==> src/rtl/pipe_narrow_pkg.sv <==
// Shared types and helpers for the wide-to-narrow beat splitter.
package pipe_narrow_pkg;

    typedef enum logic {
        IDLE = 1'b0,
        BUSY = 1'b1
    } state_t;

    // Beat counter width; never less than one bit.
    function automatic int unsigned cnt_width(input int unsigned ratio);
        return (ratio <= 2) ? 1 : $clog2(ratio);
    endfunction

endpackage

==> src/rtl/pipe_narrow_if.sv <==
// Pipe handshake bundles: PipeOut is a dequeue-side source, PipeIn an enqueue-side sink.
interface PipeOut #(parameter int unsigned WIDTH = 32);
    logic             deq__ENA;
    logic             deq__RDY;
    logic [WIDTH-1:0] first;
    logic             first__RDY;

    modport client (output deq__ENA, input deq__RDY, input first, input first__RDY);
    modport server (input deq__ENA, output deq__RDY, output first, output first__RDY);
endinterface

interface PipeIn #(parameter int unsigned WIDTH = 8);
    logic             enq__ENA;
    logic [WIDTH-1:0] enq_v;
    logic             enq__RDY;

    modport client (output enq__ENA, output enq_v, input enq__RDY);
    modport server (input enq__ENA, input enq_v, output enq__RDY);
endinterface

==> src/rtl/pipe_narrow.sv <==
// Splits each WIDE-bit source word into WIDE/NARROW beats, one per cycle.
// Define PIPE_NARROW_MSB_FIRST_EN to issue the most-significant beat first.
module pipe_narrow
    import pipe_narrow_pkg::*;
#(
    parameter int unsigned WIDE   = 32,
    parameter int unsigned NARROW = 8
) (
    input  logic   CLK,
    input  logic   RST,
    PipeOut.client src,
    PipeIn.client  snk
);

    localparam int unsigned RATIO = WIDE / NARROW;
    localparam int unsigned CW    = cnt_width(RATIO);
    localparam logic [CW-1:0] LAST_CNT = CW'(RATIO - 1);

    if (((WIDE % NARROW) != 0) || (RATIO < 2)) begin : g_bad_cfg
        $error("pipe_narrow: WIDE must be a multiple of NARROW with WIDE/NARROW >= 2");
    end

    state_t          state;
    logic [WIDE-1:0] shift_q;
    logic [CW-1:0]   cnt;

    logic              beat_c;
    logic              last_beat_c;
    logic              load_c;
    logic [NARROW-1:0] beat_data_c;
    logic [WIDE-1:0]   shift_next_c;

    // Handshake decode: a stalled sink freezes everything, including loads from IDLE.
    always_comb begin
        beat_c      = 1'b0;
        last_beat_c = 1'b0;
        load_c      = 1'b0;
        if (!RST && snk.enq__RDY) begin
            beat_c      = (state == BUSY);
            last_beat_c = beat_c && (cnt == LAST_CNT);
            load_c      = src.deq__RDY && src.first__RDY &&
                          ((state == IDLE) || last_beat_c);
        end
    end

`ifdef PIPE_NARROW_MSB_FIRST_EN
    assign beat_data_c  = shift_q[WIDE-1 -: NARROW];
    assign shift_next_c = shift_q << NARROW;
`else
    assign beat_data_c  = shift_q[NARROW-1:0];
    assign shift_next_c = shift_q >> NARROW;
`endif

    assign src.deq__ENA = load_c;
    assign snk.enq__ENA = beat_c;
    assign snk.enq_v    = (state == BUSY) ? beat_data_c : '0;

    // A reload on the last beat takes priority so words stream back to back.
    always_ff @(posedge CLK) begin
        if (RST) begin
            state   <= IDLE;
            shift_q <= '0;
            cnt     <= '0;
        end else if (load_c) begin
            state   <= BUSY;
            shift_q <= src.first;
            cnt     <= '0;
        end else if (last_beat_c) begin
            state   <= IDLE;
            shift_q <= '0;
            cnt     <= '0;
        end else if (beat_c) begin
            shift_q <= shift_next_c;
            cnt     <= cnt + CW'(1);
        end
    end

endmodule
==> src/flat_wrapper.sv <==
// flat-port wrapper written by rule: the top's interface ports become plain ports
module pipe_narrow_flat import pipe_narrow_pkg::*;
#(
    parameter int unsigned WIDE   = 32,
    parameter int unsigned NARROW = 8
)
  (CLK, RST, src_deq__ENA, src_deq__RDY, src_first, src_first__RDY, snk_enq__ENA, snk_enq_v, snk_enq__RDY);
  PipeOut src_i ();
  PipeIn snk_i ();
  input  logic CLK;
  input  logic RST;
  output wire logic [$bits(src_i.deq__ENA)-1:0] src_deq__ENA;
  input wire logic [$bits(src_i.deq__RDY)-1:0] src_deq__RDY;
  input wire logic [$bits(src_i.first)-1:0] src_first;
  input wire logic [$bits(src_i.first__RDY)-1:0] src_first__RDY;
  output wire logic [$bits(snk_i.enq__ENA)-1:0] snk_enq__ENA;
  output wire logic [$bits(snk_i.enq_v)-1:0] snk_enq_v;
  input wire logic [$bits(snk_i.enq__RDY)-1:0] snk_enq__RDY;
  assign src_deq__ENA = src_i.deq__ENA;
  assign src_i.deq__RDY = src_deq__RDY;
  assign src_i.first = src_first;
  assign src_i.first__RDY = src_first__RDY;
  assign snk_enq__ENA = snk_i.enq__ENA;
  assign snk_enq_v = snk_i.enq_v;
  assign snk_i.enq__RDY = snk_enq__RDY;
  pipe_narrow #(.WIDE(WIDE), .NARROW(NARROW)) u_core (.CLK(CLK), .RST(RST), .src(src_i), .snk(snk_i));
endmodule
==> config.mk <==
export PLATFORM = asap7
export DESIGN_NAME = pipe_narrow_flat
export DESIGN_NICKNAME = d
export VERILOG_FILES = /design/src/rtl/pipe_narrow_pkg.sv /design/src/rtl/pipe_narrow_if.sv /design/src/rtl/pipe_narrow.sv /design/src/flat_wrapper.sv
export SDC_FILE = /design/constraint.sdc
export NUM_CORES = 1
export LEC_CHECK = 0
export BUFFER_PORTS_ARGS = -buffer_cell BUFx2_ASAP7_75t_R
export CAP_MARGIN = 20
export CELL_PAD_IN_SITES_DETAIL_PLACEMENT = 1
export CELL_PAD_IN_SITES_GLOBAL_PLACEMENT = 1
export CORE_MARGIN = 1
export CORE_UTILIZATION = 31
export CORNER = BC
export CTS_BUF_LIST = BUFx4_ASAP7_75t_R
export CTS_CLUSTER_SIZE = 20
export DETAILED_ROUTE_END_ITERATION = 8
export PLACE_DENSITY = 0.6
export SLEW_MARGIN = 40
export SYNTH_ARGS = -nofsm -noshare
export SYNTH_HDL_FRONTEND = slang
export SYNTH_SLANG_ARGS = --single-unit
==> constraint.sdc <==
# times in ps, capacitances in fF
create_clock -name CLK -period 200 [get_ports CLK]
set_clock_uncertainty 15 [all_clocks]
set_input_delay 20 -clock CLK [delete_from_list [all_inputs] [get_ports CLK]]
set_output_delay 20 -clock CLK [all_outputs]
set_load 10 [all_outputs]
# Yosys cells after proc, flatten, opt, wreduce, memory -nomap -nowiden
# Cells that the tools add are included.
# op_classes
n_eq_ne,1
bitwise,1
reduce_logical,9
muxes,9
addsub,1
# ops
operator,n
$mux W32,3
$mux W8,1
$mux W1,5
$logic_and A1 B1 Y1,4
$reduce_bool A3 Y1,1
$reduce_or A3 Y1,1
$add A2 B1 Y2 const B,1
$eq A2 B2 Y1 const B,1
$reduce_bool A2 Y1,1
$logic_not A1 Y1,1
$logic_or A1 B1 Y1,1
$not A1 Y1,1
# word_totals
register_bits,35

# Logic depth before layout (Yosys ltp)
# Gate-level depths: netlist of run 1.
# depth
depth_word,6
depth_mapped,6

# Worst setup path after synthesis of run 1
# Ideal clock, no wire load.
# synth_path
path_kind,reg2reg
startpoint,register u_core.state
endpoint,register u_core.cnt[0]
arrival_ps,147.3
path_buffers,0
path_stages_with_launch,5
required_time_ps,169.7
setup_time_ps,15.3
path_slack_ps,22.4
path_cell_list,DFFHQNx1 > INVx2 > AND3x1 > XNOR2x2 > AND3x1
# synth_between
elab_cells_between_ends,8
# synth_rtl
item,line_no,rtl
from (decl),pipe_narrow.sv:23,state_t state;
from (signal assigned),pipe_narrow.sv:61,state <= IDLE;
from (signal assigned),pipe_narrow.sv:65,state <= BUSY;
from (signal assigned),pipe_narrow.sv:69,state <= IDLE;
$mux W1,pipe_narrow.sv:38,if (!RST && snk.enq__RDY) begin
named net snk_enq__ENA,flat_wrapper.sv:16,output wire logic [$bits(snk_i.enq__ENA)-1:0] snk_enq__ENA;
to (signal assigned),pipe_narrow.sv:74,cnt <= cnt + CW'(1);
to (decl),pipe_narrow.sv:25,logic [CW-1:0] cnt;
# The timed path passes the listed nets, and every way through them passes these cells.
# A chain may end at the register's enable or synchronous reset.

# Final worst setup path of run 1
# layout_path
startpoint,register u_core.state
endpoint,output src_deq__ENA
# layout_between
elab_chain_len,4
elab_cells_between_ends,5
# layout_lines
item,line_no,rtl
$logic_and A1 B1 Y1 / $not A1 Y1 (equally long branches),"pipe_narrow.sv:40, pipe_narrow.sv:42",
$logic_or A1 B1 Y1 (*),pipe_narrow.sv:42,((state == IDLE) || last_beat_c);
$logic_and A1 B1 Y1 (*),pipe_narrow.sv:41,load_c = src.deq__RDY && src.first__RDY &&
$mux W1 (*),pipe_narrow.sv:38,
to (decl),flat_wrapper.sv:12,output wire logic [$bits(src_i.deq__ENA)-1:0] src_deq__ENA;
# Every way passes the cells marked *; elsewhere a longest branch is shown, timed or not.

==> flow_summary.json, run 1 <==
{
  "drt_pass1_iterations": 3,
  "ff_latch_area_sq_um": 10.2,
  "worst-path-max-fanout": 4,
  "postLayoutCoreUtil_pct": 41.1,
  "comb_power_share_pct": 20.8,
  "pwr-share-clk_pct": 27.3,
  "core_sq_um": 85.3,
  "detailedPlacementHpwl_um": 378,
  "routed_wire_length_per_instance_um": 1.59,
  "number_of_fillers_in_the_final_layout": 574,
  "period_utilization_post_route_pct": 97.7,
  "multi_input_comb_area_sq_um": 14.1,
  "antenna_left": 0,
  "synth_warnings": 1,
  "yosys.cell_types.count": 22,
  "ys_dominant_reg_cell": "DFFHQNx1_ASAP7_75t_R",
  "pin_count_of_the_biggest_net_entering_global_routing": 33,
  "finalWirelength_um": 566,
  "postSynthNetCount": 240,
  "finalWorstPathRequiredPeriod_ps": 195,
  "clock_latency_on_the_worst_skew_pair_ps": 41,
  "layout.cells.most_common": "BUFx2_ASAP7_75t_R",
  "detailed_route_via_count": 2106,
  "timing.critical_path.required_ps": 165,
  "antenna-diode-count": 0,
  "ir_worst_vdd_mv": 3.08,
  "netlist_area_sq_um": 27.0,
  "total_leakage_power_nw": 22.3,
  "root_buffer": "BUFx4_ASAP7_75t_R",
  "placement.io_buffers": 46,
  "power_frac_seq_pct": 52.0,
  "timing.critical_path.arrival_ps": 160,
  "worst_setup_path_start_kind": "flip-flop",
  "cts_htree_levels": 2,
  "clk_pin_slew_ps": 15,
  "io_pins": 47,
  "nets": 327,
  "cts.path.max_buffers": 2,
  "num_rows": 34,
  "design.die.area_sq_um": 128,
  "design_area_sq_um": 35.0,
  "post_route_cells_drive_above_1_share_pct": 50.2,
  "detail_route.iter0.violations": 85,
  "kind_of_critical_path": "flip-flop to output pin",
  "layout.cells.most_common_list": "BUFx2_ASAP7_75t_R (84), DFFHQNx1_ASAP7_75t_R (34), NAND2x1_ASAP7_75t_R (27), AND3x1_ASAP7_75t_R (26)",
  "hold_class": "input pin to flip-flop",
  "status": "finished, final reports clean",
  "switching_share_pct": 26.7,
  "floorplan.initialDensity_pct": 31.7,
  "internal_power_uw": 419,
  "seq_area_frac_synth_pct": 37.8,
  "tritoncts_sinks": 35,
  "holdWs_ps": 1.92,
  "first_global_vias": 2075,
  "placed_cells": 306,
  "post_synth_inst_count": 203,
  "overflow": 0,
  "timing.max_cap.violations": 0,
  "tightestPinTransition_ps": 52.9,
  "finalNonFillerCells": 357,
  "floorplan.die.height_um": 11.3,
  "grt_use_total_pct": 5.66,
  "inserted_clock_buffers": 5,
  "dpl_cell_area_sq_um": 31.0,
  "tritoncts_clock_tree": "done",
  "chipWidth_um": 11.3,
  "grt_pass1_wl_um": 915,
  "max_slew_margin_pct": 83.5,
  "avgSynthCellArea_sq_um": 0.133,
  "synthArstFlopShare_pct": 0,
  "powerDensity_nw_per_um2": 16300,
  "count_of_final_max_slew_check_failures": 0,
  "setup_viol_count_final": 0,
  "hold_viol_final": 0,
  "routed_via_density": 5.90,
  "yosys_register_bits": 35,
  "fmax_mhz": 5120,
  "p_sw_uw": 153,
  "place_congestion": 0.502,
  "syn_to_final_growth_pct": 29.8,
  "detail_route.drc_violations": 0,
  "critPathCaptureType": "output pin",
  "total_power_uw": 573
}
[area by class of cell]
| class | instances | area share, % |
|---|---|---|
| inverters | 12 | 1.67 |
| multi-input cells | 137 | 40.2 |
| flip-flops and latches | 35 | 29.2 |
| well taps | 68 | 5.66 |
| clock buffers | 6 | 1.75 |
| repair buffers | 99 | 21.6 |
[timing repair]
item	in CTS	in global routing
pin swaps	0	0
gates resized for setup	1	1
endpoints found under the setup margin	1	1
hold buffers	39	0
setup buffers	2	4
endpoints found under the hold margin	34	0
cloned	0	0
[critical path: stages (launching register included)]
cell and delay (ps):
DFFHQNx1_ASAP7_75t_R 41, INVx2_ASAP7_75t_R 13, OAI21x1_ASAP7_75t_R 11, BUFx3_ASAP7_75t_R 15, AND2x2_ASAP7_75t_R 16, BUFx3_ASAP7_75t_R 21
[synthesized netlist by cell type (2+ instances only)]
cell / number / area, sq um
NAND2x1_ASAP7_75t_R: 27 / 2.36
OA211x2_ASAP7_75t_R: 25 / 2.92
OAI21x1_ASAP7_75t_R: 25 / 2.92
BUFx6f_ASAP7_75t_R: 4 / 0.583
AO21x1_ASAP7_75t_R: 3 / 0.262
AO32x1_ASAP7_75t_R: 9 / 1.05
INVx1_ASAP7_75t_R: 10 / 0.437
NOR2x1_ASAP7_75t_R: 8 / 0.700
BUFx2_ASAP7_75t_R: 8 / 0.583
BUFx12f_ASAP7_75t_R: 2 / 0.525
BUFx3_ASAP7_75t_R: 5 / 0.437
AND2x2_ASAP7_75t_R: 8 / 0.700
DFFHQNx1_ASAP7_75t_R: 35 / 10.2
AND3x1_ASAP7_75t_R: 26 / 2.27
[registers in the layout (all words and copies together), names as in the netlist]
| signal | flops |
|---|---|
| u_core.state | 1 |
| u_core.cnt | 2 |
| u_core.shift_q | 32 |
[per-layer routing]
layer	wire length (um)	up-vias	track usage (%)
M7	0	-	0
M6	0	0	0
M5	26	0	2.23
M4	47	30	2.47
M3	259	74	11.1
M2	232	1117	12.0
M1	-	885	-
[through the flow]
stage | TNS (ps) | worst slack [ps]
after detailed placement | 0 | 17.2
final | 0 | 4.65
after CTS | 0 | 3.02
after floorplan | 0 | 22.4
after global routing | -0.0849 | -0.0849
after global placement | 0 | 18.2
[power groups by stage]
stage | clock [mW] | combinational (mW) | sequential, mW
after floorplan | 0 | 0.0813 | 0.306
after global placement | 0 | 0.101 | 0.307
after detailed placement | 0 | 0.100 | 0.307
after CTS | 0.159 | 0.118 | 0.298
after global routing | 0.166 | 0.125 | 0.298
final | 0.156 | 0.119 | 0.298
[kinds of logic after synthesis]
logic type / after synthesis / share of synthesized area (%)
buffers and inverters: 31 / 10.0
AOI/OAI and AO/OA: 64 / 27.8
xor gates and xnor gates: 1 / 0.594
and+or+nand+nor: 72 / 23.8
DFF: 35 / 37.8
[worst paths after layout]
| kind | start | slack, ps | depth (start not counted) | to |
|---|---|---|---|---|
| max | u_core.state$_SDFFE_PP0P_ | 5 | 5 | src_deq__ENA |
| min reg2reg | u_core.shift_q[25]$_SDFFE_PP0P_ | 40 | 2 | u_core.shift_q[17]$_SDFFE_PP0P_ |
| min | src_first[28] | 2 | 4 | u_core.shift_q[28]$_SDFFE_PP0P_ |
| max reg2reg | u_core.state$_SDFFE_PP0P_ | 25 | 6 | u_core.shift_q[22]$_SDFFE_PP0P_ |
No activity file was read; power rests on OpenSTA's default activity.
==> run 2, diff against run 1 <==
--- a/config.mk
+++ b/config.mk
@@ -15,7 +15,7 @@
 export CTS_BUF_LIST = BUFx4_ASAP7_75t_R
 export CTS_CLUSTER_SIZE = 20
 export DETAILED_ROUTE_END_ITERATION = 8
-export PLACE_DENSITY = 0.6
+export PLACE_DENSITY_LB_ADDON = 0.1
 export SLEW_MARGIN = 40
 export SYNTH_ARGS = -nofsm -noshare
 export SYNTH_HDL_FRONTEND = slang
==> run 2 against run 1 <==
  * Wire length down 0.35%
  * Sequential share of layout area increased by 0.19 points
  * First-iteration DRC count is 48% lower
  * Fmax increased by 2.4%
  * Clock power is 7% higher
  * Count of clock-buffer cells in the layout did not move
  * Largest power group unchanged
  * Power rose by 1.5%
  * Critical path type unchanged
  * Register-to-register slack barely moved
  * Highest routed layer unchanged
==> flow_summary.json, run 2 (synthesis gave the netlist of run 1 again) <==
{
  "total_leakage_power_nw": 21.6,
  "detail_route.iter0.violations": 44,
  "finalWorstPathRequiredPeriod_ps": 191,
  "detail_route.drc_violations": 0,
  "layout.cells.most_common_list": "BUFx2_ASAP7_75t_R (86), DFFHQNx1_ASAP7_75t_R (35), NAND2x1_ASAP7_75t_R (27), AND3x1_ASAP7_75t_R (26)",
  "pwr-share-clk_pct": 28.8,
  "floorplan.initialDensity_pct": 31.7,
  "num_rows": 34,
  "cts.path.max_buffers": 2,
  "worst_setup_path_start_kind": "flip-flop",
  "floorplan.die.height_um": 11.3,
  "syn_to_final_growth_pct": 28.7,
  "hold_path_startpoint": "src_first[27]",
  "m4_length_um": 35,
  "finalNonFillerCells": 355,
  "critPathCaptureType": "output pin",
  "worst-path-max-fanout": 5,
  "internal_power_uw": 420,
  "first_global_vias": 2178,
  "core_sq_um": 85.3,
  "comb_power_share_pct": 20.0,
  "postCtsSetupBuffers": 0,
  "cts_htree_levels": 2,
  "setup_slack_ps": 9.26,
  "fmax_mhz": 5240,
  "period_utilization_post_route_pct": 95.4,
  "design.die.area_sq_um": 128,
  "largest_register_ff_count": 32,
  "tightestPinTransition_ps": 49.4,
  "routed_wire_length_per_instance_um": 1.59,
  "grt_use_total_pct": 5.80,
  "grt_pass1_wl_um": 949,
  "largest-register": "u_core.shift_q",
  "status": "finished, final reports clean",
  "overflow": 0,
  "detailedPlacementHpwl_um": 394,
  "finalWirelength_um": 564,
  "count_of_final_max_slew_check_failures": 0,
  "setup_viol_count_final": 0,
  "tritoncts_sinks": 35,
  "placement.io_buffers": 46,
  "placed_cells": 306,
  "io_pins": 47,
  "antenna_left": 0,
  "timing.critical_path.required_ps": 165,
  "post_route_cells_drive_above_1_share_pct": 49.5,
  "final.setup.tns_ps": 0,
  "hold_class": "input pin to flip-flop",
  "routed_via_density": 5.74,
  "power_frac_seq_pct": 51.2,
  "max_slew_margin_pct": 84.6,
  "detailed_route_via_count": 2036,
  "ir_worst_vdd_mv": 3.72,
  "route.layer.m2.wl_um": 241,
  "critical_path.reg2reg.startpoint": "u_core.state$_SDFFE_PP0P_",
  "kind_of_critical_path": "flip-flop to output pin",
  "powerDensity_nw_per_um2": 16700,
  "nets": 323,
  "tritoncts_clock_tree": "done",
  "root_buffer": "BUFx4_ASAP7_75t_R",
  "cp-startpoint": "u_core.state$_SDFFE_PP0P_",
  "layout.cells.most_common": "BUFx2_ASAP7_75t_R",
  "setup_repair_after_global_routing_missed_its_margin": "false",
  "timing.max_cap.violations": 0,
  "timing.critical_path.arrival_ps": 156,
  "m3_length_um": 264,
  "place_ws_ps": 24.5,
  "largestRegisters": "u_core.shift_q: 32 flops, u_core.cnt: 2 flops, u_core.state: 1 flops",
  "hold_viol_final": 0,
  "p_sw_uw": 161,
  "rrSetupSlack_ps": 26,
  "inserted_clock_buffers": 5,
  "clock_latency_on_the_worst_skew_pair_ps": 41,
  "drt_pass1_iterations": 2,
  "antenna-diode-count": 0,
  "switching_share_pct": 27.7,
  "chipWidth_um": 11.3,
  "pin_count_of_the_biggest_net_entering_global_routing": 33,
  "clk_pin_slew_ps": 16,
  "place_congestion": 0.498
}
run 2: stage by stage:
stage / utilization [%] / power [mW] / cell area, sq um / hold WS [ps]
final: 40.7 / 0.581 / 34.7 / 0.872
after global routing: 40.7 / 0.599 / 34.7 / 0.696
after CTS: 40.6 / 0.583 / 34.6 / 0.350
after detailed placement: 36.4 / 0.407 / 31.0 / 18.6
after global placement: 36.4 / 0.407 / 31.0 / 18.8
after floorplan: - / 0.387 / 27.0 / -0.266
run 2: layout make-up:
| class | instances | area [sq um] |
|---|---|---|
| Clock inverter | 2 | 0.117 |
| Inverter | 12 | 0.583 |
| Tap cell | 68 | 1.98 |
| Fill cell | 563 | 50.5 |
| Sequential cell | 35 | 10.2 |
| Clock buffer | 6 | 0.612 |
| Timing Repair Buffer | 95 | 7.17 |
| Multi-Input combinational cell | 137 | 14.1 |
run 2: worst paths after layout:
path                                                        end  depth (start not counted)
worst min register to register        u_core.state$_SDFFE_PP0P_                          2
worst max-delay path                               src_deq__ENA                          4
worst max register to register   u_core.shift_q[6]$_SDFFE_PP0P_                          5
worst min-delay path            u_core.shift_q[27]$_SDFFE_PP0P_                          4
run 2: worst max-delay path: stages (launching register included):
cell and delay (ps):
DFFHQNx1_ASAP7_75t_R 41, INVx2_ASAP7_75t_R 14, OAI21x1_ASAP7_75t_R 15, AND2x2_ASAP7_75t_R 21, BUFx3_ASAP7_75t_R 21
run 2: power by group through the flow:
stage          logic, mW  registers (mW)  clock network, mW
6_report           0.116           0.297              0.167
5_1_grt            0.123           0.298              0.178
4_1_cts            0.116           0.298              0.169
3_5_place_dp       0.100           0.307                  0
3_3_place_gp       0.100           0.307                  0
2_1_floorplan     0.0813           0.306                  0
run 2: repair_timing:
item	in CTS	in global routing
resized for setup	0	1
setup endpoints to repair	0	1
hold buffers	39	2
endpoints found under the hold margin	33	2
run 2: metal layers:
metal	track usage, %	vias to the layer above	share of wire [%]
M4	2.18	28	6.2
M7	0	-	0
M2	12.4	1067	43
M1	-	879	-
M6	0	0	0
M5	1.80	0	3.9
M3	11.8	62	47
==> run 3, diff against run 2 <==
--- a/config.mk
+++ b/config.mk
@@ -5,7 +5,7 @@
 export SDC_FILE = /design/constraint.sdc
 export NUM_CORES = 1
 export LEC_CHECK = 0
-export BUFFER_PORTS_ARGS = -buffer_cell BUFx2_ASAP7_75t_R
+export BUFFER_PORTS_ARGS = -buffer_cell BUFx4_ASAP7_75t_R
 export CAP_MARGIN = 20
 export CELL_PAD_IN_SITES_DETAIL_PLACEMENT = 1
 export CELL_PAD_IN_SITES_GLOBAL_PLACEMENT = 1
==> run 3 against run 2 <==
  * Fmax rose by 0.37%
  * Power rose by 1.8%
  * Sequential share of layout area fell by 1.0 points
  * Non-clock buffer count fell by 2
  * Sequential power barely moved
  * Utilization rose by 1.5 points
  * Critical path type unchanged
==> flow_summary.json, run 3 (synthesis gave the netlist of run 1 again) <==
{
  "status": "finished, final reports clean",
  "worst-path-max-fanout": 11,
  "timing.max_cap.violations": 0,
  "finalWirelength_um": 584,
  "detail_route.iter0.violations": 34,
  "kind_of_critical_path": "flip-flop to output pin",
  "period_utilization_post_route_pct": 95.0,
  "first_global_vias": 2141,
  "topRoutingLayerUsed": "M5",
  "overflow": 0,
  "antenna-diode-count": 0,
  "dpl_cell_area_sq_um": 32.5,
  "setup_viol_count_final": 0,
  "floorplan.initialDensity_pct": 31.7,
  "detail_route.drc_violations": 0,
  "core_sq_um": 85.3,
  "largest-register": "u_core.shift_q",
  "pin_count_of_the_biggest_net_entering_global_routing": 33,
  "powerDensity_nw_per_um2": 16400,
  "routed_wire_length_per_instance_um": 1.65,
  "critPathCaptureType": "output pin",
  "layout.cells.most_common": "BUFx4_ASAP7_75t_R",
  "multi_input_comb_area_sq_um": 14.1,
  "layout.cells.most_common_list": "BUFx4_ASAP7_75t_R (52), BUFx2_ASAP7_75t_R (37), DFFHQNx1_ASAP7_75t_R (35), NAND2x1_ASAP7_75t_R (27), AND3x1_ASAP7_75t_R (26)",
  "tritoncts_clock_tree": "done",
  "place_congestion": 0.512,
  "num_rows": 34,
  "post_route_cells_drive_above_1_share_pct": 49.1,
  "inserted_clock_buffers": 5,
  "placement.io_buffers": 46,
  "largestRegisters": "u_core.shift_q: 32 flops, u_core.cnt: 2 flops, u_core.state: 1 flops",
  "tritoncts_sinks": 35,
  "m3_length_um": 271,
  "worst_setup_path_start_kind": "flip-flop",
  "antenna_left": 0,
  "number_of_fillers_in_the_final_layout": 557,
  "max_slew_margin_pct": 84.4,
  "m4_length_um": 41,
  "tightestPinTransition_ps": 49.8,
  "cts_htree_levels": 2,
  "drt_pass1_iterations": 3,
  "routed_via_density": 5.81,
  "nets": 321,
  "cts.path.max_buffers": 2,
  "chipWidth_um": 11.3,
  "floorplan.die.height_um": 11.3,
  "detailedPlacementHpwl_um": 393,
  "detailed_route_via_count": 2052,
  "clk_pin_slew_ps": 16,
  "timing.reg2reg.worst_path_depth": 6,
  "timing.critical_path.arrival_ps": 155,
  "largest_register_ff_count": 32,
  "count_of_final_max_slew_check_failures": 0,
  "grt_pass1_wl_um": 953,
  "ff_latch_area_sq_um": 10.2,
  "holdPathStages": 4,
  "design_area_sq_um": 36.0,
  "route.layer.m2.wl_um": 242,
  "io_pins": 47,
  "total_leakage_power_nw": 23.3,
  "timing.critical_path.required_ps": 165,
  "design.die.area_sq_um": 128,
  "root_buffer": "BUFx4_ASAP7_75t_R",
  "setup_repair_after_global_routing_missed_its_margin": "false",
  "finalWorstPathRequiredPeriod_ps": 190,
  "hold_viol_final": 0,
  "syn_to_final_growth_pct": 33.4,
  "final.setup.tns_ps": 0,
  "grt_use_total_pct": 5.91,
  "fmax_mhz": 5260,
  "ir_worst_vdd_mv": 3.31,
  "clock_latency_on_the_worst_skew_pair_ps": 41,
  "hold_class": "input pin to flip-flop"
}
[run 3: cell count changes in the layout (fill, tap and decap cells not counted), sizes merged]
| cell | delta |
|---|---|
| BUF | -2 |
[run 3: path summary, 6_finish.rpt]
path                                                 startpoint                               to  slack (ps)
worst max-delay path                  u_core.state$_SDFFE_PP0P_                     snk_enq_v[3]          10
worst min-delay path                              src_first[31]  u_core.shift_q[31]$_SDFFE_PP0P_           4
worst max register to register        u_core.state$_SDFFE_PP0P_  u_core.shift_q[14]$_SDFFE_PP0P_          21
worst min register to register  u_core.shift_q[31]$_SDFFE_PP0P_  u_core.shift_q[31]$_SDFFE_PP0P_          37
[run 3: through the flow]
stage / worst slack (ps) / power [mW] / instances / utilization, % / hold slack [ps]
after floorplan: 22.4 / 0.387 / 203 / - / -0.266
after global placement: 22.7 / 0.418 / 307 / 38.1 / 20.4
after detailed placement: 22.1 / 0.418 / 307 / 38.1 / 20.4
after CTS: 9.96 / 0.596 / 353 / 42.2 / 3.29
after global routing: 4.34 / 0.610 / 353 / 42.2 / 2.52
final: 9.96 / 0.591 / 353 / 42.2 / 4.14
[run 3: per-layer routing]
metal | vias to the layer above | track usage, %
M1 | 875 | -
M2 | 1064 | 12.5
M3 | 84 | 11.8
M4 | 29 | 2.12
M5 | 0 | 2.50
M6 | 0 | 0
M7 | - | 0
[run 3: where the power goes]
part           internal [mW]  leakage, nW  total, mW  switching [mW]
Clock                 0.0749        0.522      0.168          0.0927
Combinational         0.0712         17.1      0.126          0.0552
Sequential             0.284         5.71      0.297          0.0132
Total                  0.430         23.3      0.591           0.161
[run 3: layout make-up]
cell class                      instances  area share [%]
Clock buffer                            6            1.70
Clock inverter                          2           0.324
Inverter                               12            1.62
Multi-Input combinational cell        137            39.1
Sequential cell                        35            28.3
Tap cell                               68            5.51
Timing Repair Buffer                   93            23.4
[run 3: critical path, stage by stage, from the launching register on]
cell                  delay, ps
DFFHQNx1_ASAP7_75t_R         43
BUFx3_ASAP7_75t_R            25
NOR2x1_ASAP7_75t_R           13
BUFx4_ASAP7_75t_R            27
[run 3: timing repair]
item / CTS / global route
setup endpoints to repair: 1 / 0
endpoints found under the hold margin: 33 / 0
setup buffers: 1 / 0
resized for setup: 0 / 0
hold buffers: 37 / 0
